==> src/rtl/dq_bank_ctrl.sv <==
// Sequencer and round-robin two-port arbiter for a bank of DQ latch words.
// Optional write read-back check enabled by `define DQ_BANK_CTRL_VERIFY_EN.
module dq_bank_ctrl #(
   parameter int unsigned WIDTH     = 4,
   parameter int unsigned WORDS     = 4,
   parameter int unsigned AW        = 2,
   parameter int unsigned PULSE_CYC = 1,
   parameter int unsigned HOLD_CYC  = 1
) (
   input  logic                   clk,
   input  logic                   rst_n,
   input  logic                   a_req,
   input  logic                   a_we,
   input  logic [AW-1:0]          a_addr,
   input  logic [WIDTH-1:0]       a_wdata,
   output logic                   a_ack,
   output logic [WIDTH-1:0]       a_rdata,
   input  logic                   b_req,
   input  logic                   b_we,
   input  logic [AW-1:0]          b_addr,
   input  logic [WIDTH-1:0]       b_wdata,
   output logic                   b_ack,
   output logic [WIDTH-1:0]       b_rdata,
`ifdef DQ_BANK_CTRL_VERIFY_EN
   output logic                   a_err,
   output logic                   b_err,
`endif
   output logic [WIDTH-1:0]       lat_d,
   output logic [WORDS-1:0]       lat_en,
   input  logic [WORDS*WIDTH-1:0] lat_q,
   output logic                   busy
);

   typedef enum logic [2:0] {
      StIdle,
      StSetup,
      StPulse,
      StHold,
      StRdcap,
`ifdef DQ_BANK_CTRL_VERIFY_EN
      StVerify,
`endif
      StAck
   } state_e;

   state_e           state_q, state_d;
   logic [3:0]       cnt_q, cnt_d;
   logic             sel_b_q, we_q, last_tie_b_q;
   logic [AW-1:0]    addr_q;
   logic [WIDTH-1:0] wdata_q, a_rdata_q, b_rdata_q;
   logic             gnt, gnt_b, tie;
   logic [WIDTH-1:0] rd_word;
`ifdef DQ_BANK_CTRL_VERIFY_EN
   logic             hit, mism, a_err_q, b_err_q;
`endif

   // The pointer only moves on contended grants: a lone requester does not steal the next tie.
   assign tie   = a_req && b_req;
   assign gnt   = (state_q == StIdle) && (a_req || b_req);
   assign gnt_b = b_req && (!a_req || !last_tie_b_q);

   always_comb begin
      rd_word = '0;
`ifdef DQ_BANK_CTRL_VERIFY_EN
      hit = 1'b0;
`endif
      for (int unsigned i = 0; i < WORDS; i++) begin
         if (addr_q == AW'(i)) begin
            rd_word = lat_q[i*WIDTH +: WIDTH];
`ifdef DQ_BANK_CTRL_VERIFY_EN
            hit = 1'b1;
`endif
         end
      end
   end

`ifdef DQ_BANK_CTRL_VERIFY_EN
   assign mism = hit && (rd_word != wdata_q);
`endif

   always_comb begin
      state_d = state_q;
      cnt_d   = cnt_q;
      unique case (state_q)
         StIdle: begin
            if (gnt) state_d = (gnt_b ? b_we : a_we) ? StSetup : StRdcap;
         end
         StSetup: begin
            state_d = StPulse;
            cnt_d   = 4'(PULSE_CYC - 1);
         end
         StPulse: begin
            if (cnt_q == 4'd0) begin
               state_d = StHold;
               cnt_d   = 4'(HOLD_CYC - 1);
            end else begin
               cnt_d = cnt_q - 4'd1;
            end
         end
         StHold: begin
            if (cnt_q == 4'd0) begin
`ifdef DQ_BANK_CTRL_VERIFY_EN
               state_d = StVerify;
`else
               state_d = StAck;
`endif
            end else begin
               cnt_d = cnt_q - 4'd1;
            end
         end
`ifdef DQ_BANK_CTRL_VERIFY_EN
         StVerify: state_d = StAck;
`endif
         StRdcap: state_d = StAck;
         StAck:   state_d = StIdle;
         default: state_d = StIdle;
      endcase
   end

   always_ff @(posedge clk or negedge rst_n) begin
      if (!rst_n) begin
         state_q      <= StIdle;
         cnt_q        <= 4'd0;
         sel_b_q      <= 1'b0;
         we_q         <= 1'b0;
         addr_q       <= '0;
         wdata_q      <= '0;
         last_tie_b_q <= 1'b1;
         a_rdata_q    <= '0;
         b_rdata_q    <= '0;
      end else begin
         state_q <= state_d;
         cnt_q   <= cnt_d;
         if (gnt) begin
            sel_b_q <= gnt_b;
            we_q    <= gnt_b ? b_we : a_we;
            addr_q  <= gnt_b ? b_addr : a_addr;
            wdata_q <= gnt_b ? b_wdata : a_wdata;
            if (tie) last_tie_b_q <= gnt_b;
         end
         if (state_q == StRdcap) begin
            if (sel_b_q) b_rdata_q <= rd_word;
            else         a_rdata_q <= rd_word;
         end
      end
   end

`ifdef DQ_BANK_CTRL_VERIFY_EN
   // Reads clear the requester's error so err always describes its latest ack.
   always_ff @(posedge clk or negedge rst_n) begin
      if (!rst_n) begin
         a_err_q <= 1'b0;
         b_err_q <= 1'b0;
      end else if (state_q == StVerify || state_q == StRdcap) begin
         if (sel_b_q) b_err_q <= (state_q == StVerify) && mism;
         else         a_err_q <= (state_q == StVerify) && mism;
      end
   end

   assign a_err = a_err_q;
   assign b_err = b_err_q;
`endif

   always_comb begin
      lat_en = '0;
      for (int unsigned i = 0; i < WORDS; i++) begin
         lat_en[i] = (state_q == StPulse) && (addr_q == AW'(i));
      end
   end

   always_comb begin
      lat_d = '0;
      if (state_q == StSetup || state_q == StPulse || state_q == StHold
`ifdef DQ_BANK_CTRL_VERIFY_EN
          || state_q == StVerify
`endif
         ) lat_d = wdata_q;
   end

   assign busy    = (state_q != StIdle);
   assign a_ack   = (state_q == StAck) && !sel_b_q;
   assign b_ack   = (state_q == StAck) && sel_b_q;
   assign a_rdata = a_rdata_q;
   assign b_rdata = b_rdata_q;

endmodule

==> config.mk <==
export PLATFORM = ihp-sg13g2
export DESIGN_NAME = dq_bank_ctrl
export DESIGN_NICKNAME = d
export VERILOG_FILES = /design/src/rtl/dq_bank_ctrl.sv
export SDC_FILE = /design/constraint.sdc
export NUM_CORES = 1
export LEC_CHECK = 0
export BUFFER_PORTS_ARGS = -buffer_cell sg13g2_buf_2
export CORE_ASPECT_RATIO = 0.9
export CORE_UTILIZATION = 40
export DETAILED_ROUTE_END_ITERATION = 10
export MAX_ROUTING_LAYER = Metal4
export PLACE_DENSITY = 0.68
export SYNTH_ARGS = -nofsm -noshare
export SYNTH_HDL_FRONTEND = slang
export SYNTH_SLANG_ARGS = --single-unit
==> constraint.sdc <==
create_clock -name clk -period 0.8 [get_ports clk]
set_input_delay 0.04 -clock clk [delete_from_list [all_inputs] [get_ports clk]]
set_output_delay 0.04 -clock clk [all_outputs]
set_load 0.1 [all_outputs]
# Yosys cells after proc, flatten, opt, wreduce, memory -nomap -nowiden
# Cells that the tools add are included.
# W data, S select, Z words.
dict set report op_classes {
  eq_ne 12
  add_sub_neg 1
  muxes 16
  n_reduce_logical 26
  n_bitwise 1
}
# cell n
set ops {}
lappend ops {{$mux W4} 8}
lappend ops {{$pmux W3 S5} 1}
lappend ops {{$mux W3} 4}
lappend ops {{$pmux W4 S3} 1}
lappend ops {{$logic_and A1 B1 Y1} 9}
lappend ops {{$ne A2 B2 Y1 const B} 4}
lappend ops {{$reduce_and A2 Y1} 4}
lappend ops {{$eq A3 B2 Y1 const B} 2}
lappend ops {{$eq A3 B3 Y1 const B} 2}
lappend ops {{$reduce_bool A3 Y1} 2}
lappend ops {{$eq A2 B2 Y1 const B} 2}
lappend ops {{$logic_not A4 Y1} 1}
lappend ops {{$logic_or A1 B1 Y1} 4}
lappend ops {{$sub A4 B1 Y4 const B} 1}
lappend ops {{$eq A3 B1 Y1 const B} 1}
lappend ops {{$logic_not A1 Y1} 3}
lappend ops {{$logic_not A3 Y1} 1}
lappend ops {{$reduce_and A3 Y1} 1}
lappend ops {{$eq A2 B1 Y1 const B} 1}
lappend ops {{$logic_not A2 Y1} 1}
lappend ops {{$mux W2} 1}
lappend ops {{$mux W1} 1}
lappend ops {{$not A1 Y1} 1}
dict set report word_totals {
  wordCells 64
  ff_bits 23
  out_inout_bits 19
  inputBits 34
}

# Longest topological paths before layout
dict set report depth {
  ltp_word 7
  depth_mapped 5
  depth_no_buf 4
}

# Worst setup path before layout
# No wires, ideal clock.
dict set report synth_path {
  path_type {register to output}
  from {reg state_q[1]}
  to {out lat_en[0]}
  arrival_time_ns 1.594
  path_slack_ns -0.834
  path_stages_with_launch 3
  path_buffers 0
  t_required_ns 0.760
  path_cell_list {dfrbpq_1 -> nand2b_1 -> nor4_1}
}
dict set report synth_via {
  elab_chain_len 2
}
# item line
set synth_lines {}
lappend synth_lines {{start, declared} 46} ;# state_e state_q, state_d;
lappend synth_lines {{start signal, assigned} 122} ;# state_q <= StIdle;
lappend synth_lines {{start signal, assigned} 132} ;# state_q <= state_d;
lappend synth_lines {{$eq A3 B2 Y1} 167} ;# lat_en[i] = (state_q == StPulse) && (addr_q == AW'(i));
lappend synth_lines {{$logic_and A1 B1 Y1} 167}
lappend synth_lines {{end, declared} 29} ;# output logic [WORDS-1:0] lat_en,
# Every way passes these cells.

# Worst setup path after layout
dict set report layout_path {
  from {reg state_q[0]}
  to {reg sel_b_q}
}
dict set report layout_via {
  elab_chain_len 2
}
# item line
set layout_lines {}
lappend layout_lines {{$logic_not A3 Y1} 59} ;# assign gnt = (state_q == StIdle) && (a_req || b_req);
lappend layout_lines {{$logic_and A1 B1 Y1} 59}
lappend layout_lines {{end signal, assigned} 135} ;# sel_b_q <= gnt_b;
lappend layout_lines {{end, declared} 48} ;# logic sel_b_q, we_q, last_tie_b_q;
# Every way passes these cells.
# A chain may end at the register's enable or synchronous reset.

==> metrics <==
Vias/cell=between 5 and 6; Post-Syn Instances=113; Final Slew Violations=0; Seq/Total Area, Yosys=approximately half; Critical Path AT=1.03 ns; GR Util Metal2=16.2%; Leakage Power=145 nW; Mapped Nets=147; Post-Route WL=~5.6 mm; Startpoint Class=flip-flop; latest clock arrival within the worst-skew pair=0.19 ns; via count=1207; Post-DP HPWL=~4.2 mm; Area after DPL=3380 µm²; GR Layer Usage Metal3=under 10%; status=finished with violations; fin util=69.1%; Initial Util=a little over two fifths; worst-case clock buffer depth=2; max-cap check violation count=0; DRC=0; CTS tree=done; busiest grt layer=Metal2; pwr dens=1940 nW/µm²; CTS clk-pin slew, worst paths=0.04 ns; setup ws final=-0.158 ns; synthesized area per cell=approximately 20 µm²; simple-gate share of the synthesized area=approximately 16%; DIE AREA=12300 µm²; Design Area, Final=about 3700 µm²; routing usage on Metal4=0.157%; Post-Layout Cell Count=around 220; Clock Tree Root=buf_4; WP data required=roughly 0.87 ns; Fin Setup TNS=-2.72 ns; Seq cells post-synth=23; Highest Clock Rate=between 1 and 1.5 GHz; core area=5420 µm²; min cycle time layout=between 0.9 and 1 ns; synthesized-area fraction occupied by xor and xnor cells=less than 1%; WS Path Type=reg -> reg; Final nets=251; compound-gate portion of the synthesized area=6.58%; Area Growth Syn to Fin=61.9%; Worst-Margin Slew=between 0.2 and 0.25 ns; worst ir drop on vdd=around 0.016 V; first-pass GRT wire length=approximately 7.9 mm; mux contribution to synthesized area=a little under a quarter; Die Wd=approximately 120 µm; final hold violation count=0; Inst Count DP=between 150 and 200; RSZ-0062 raised after global routing=yes; n_taps=0; synthesized area=2320 µm²; Die H=approximately 110 µm; num rows=18; Period Utilization, post-route=120%; endpoints failing setup=32; Slew HR=around nine tenths; Hold Path Class=in -> async; Port Buffers=52; Cell variety after synth=29; routability cong.=0.685; vias in the first global route=~1.2k; ys flop type=dfrbpq_1; total global routing overflow=0; clock skew=between 0.0015 and 0.002 ns; TritonRoute pass-1 iters=4; H-tree depth=2; endpoint class of the critical path=flip-flop; commonest cells after routing, fill and taps aside=53 x buf_2, 34 x buf_1, 21 x mux2_1; ant diodes=0; Post-DRT Antenna Nets=0; share of the synthesized area in the top cell type=roughly 50%; Synth area leader=dfrbpq_1; share of layout cells above drive strength 1=50.0%; CTS buffer count=5; top cells by area, synth=dfrbpq_1 49%, mux2_1 16%, mux4_1 6.6%; crit-path max FO=7; antenna violations before repair=0; commonest non-fill, non-tap cell in the layout=buf_2; Placement Setup Slack=-0.124 ns; pin count of the biggest net entering global routing=9; Wirelength per Cell=around 26 µm; Initial DRC Count=99; All-Layer GR Usage=about 8.4%; I/O pins=53; failing checks=setup timing; clock sinks=23; main combinational cell family by area after synthesis=multiplexers; Ys Warns=1; max-fanout violation count=0
state kept, by name, indices dropped and copies added (netlist names):
| register | cells |
|---|---|
| b_rdata | 4 |
| cnt_q | 4 |
| a_rdata | 4 |
| addr_q | 2 |
| last_tie_b_q | 1 |
| wdata_q | 4 |
| state_q | 3 |
| sel_b_q | 1 |
final cells by class:
| class | count | area [µm²] |
|---|---|---|
| fillers | 247 | 1670 |
| repair buffers | 102 | 1330 |
| multi-input cells | 81 | 1160 |
| flip-flops and latches | 23 | 1140 |
| clock buffers | 7 | 87.1 |
| inverters | 4 | 27.2 |
| clock inverters | 1 | 5.44 |
timing repair:
item / 4_1_cts / 5_1_grt
gates cloned: 0 / 0
gates resized for setup: 16 / 13
hold buffers: 0 / 0
pin swaps: 16 / 13
setup buffers: 8 / 16
setup endpoints to repair: 29 / 34
final timing paths:
kind	from	end	slack [ns]	cells after the start
worst min register to register	wdata_q[1]	wdata_q[1]	0.32	1
worst max-delay path	state_q[0]	sel_b_q	-0.16	6
worst min-delay path	rst_n	addr_q[0]	0.10	1
worst max register to register	state_q[0]	sel_b_q	-0.16	6
min in group clk	a_we	state_q[2]	0.10	3
max in group asynchronous	rst_n	a_rdata[2]	0.40	2
metal layers:
layer   wire length, µm  up-vias
Metal2             3150      550
Metal5                0        -
Metal1                -      634
Metal3             2350       23
Metal4              108        0
power by group:
group          internal, W  switching [W]
Combinational      0.00200        0.00232
Clock             0.000262       0.000251
Sequential         0.00224       0.000214
cell families after synthesis:
group	count (synthesis)
AOI/OAI and AO/OA	15
xor gates and xnor gates	1
buffers and inverters	9
DFF	23
muxes	25
and+or+nand+nor	40
through the flow:
step / hold slack [ns] / power (W)
6_report: 0.103 / 0.00729
5_1_grt: 0.108 / 0.00757
4_1_cts: 0.0959 / 0.00717
3_5_place_dp: 0.294 / 0.00646
3_3_place_gp: 0.280 / 0.00640
2_1_floorplan: 0.137 / 0.00507
cells in the mapped netlist, drive strengths merged, types with 3 or more instances:
cell,number
inv,4
o21ai,6
nor3,3
mux4,4
nand2b,3
buf,5
nand2,7
nor2,9
mux2,21
a21oi,4
dfrbpq,23
and2,7
nor4,3
worst max-delay path: stages, from the launching register on:
cell and delay [ns]:
dfrbpq_2 0.20, buf_2 0.08, nor3_2 0.16, inv_4 0.06, nor2_2 0.07, buf_8 0.10
mux2_1 0.17
Note: power is estimated with default switching activity, not from simulation.
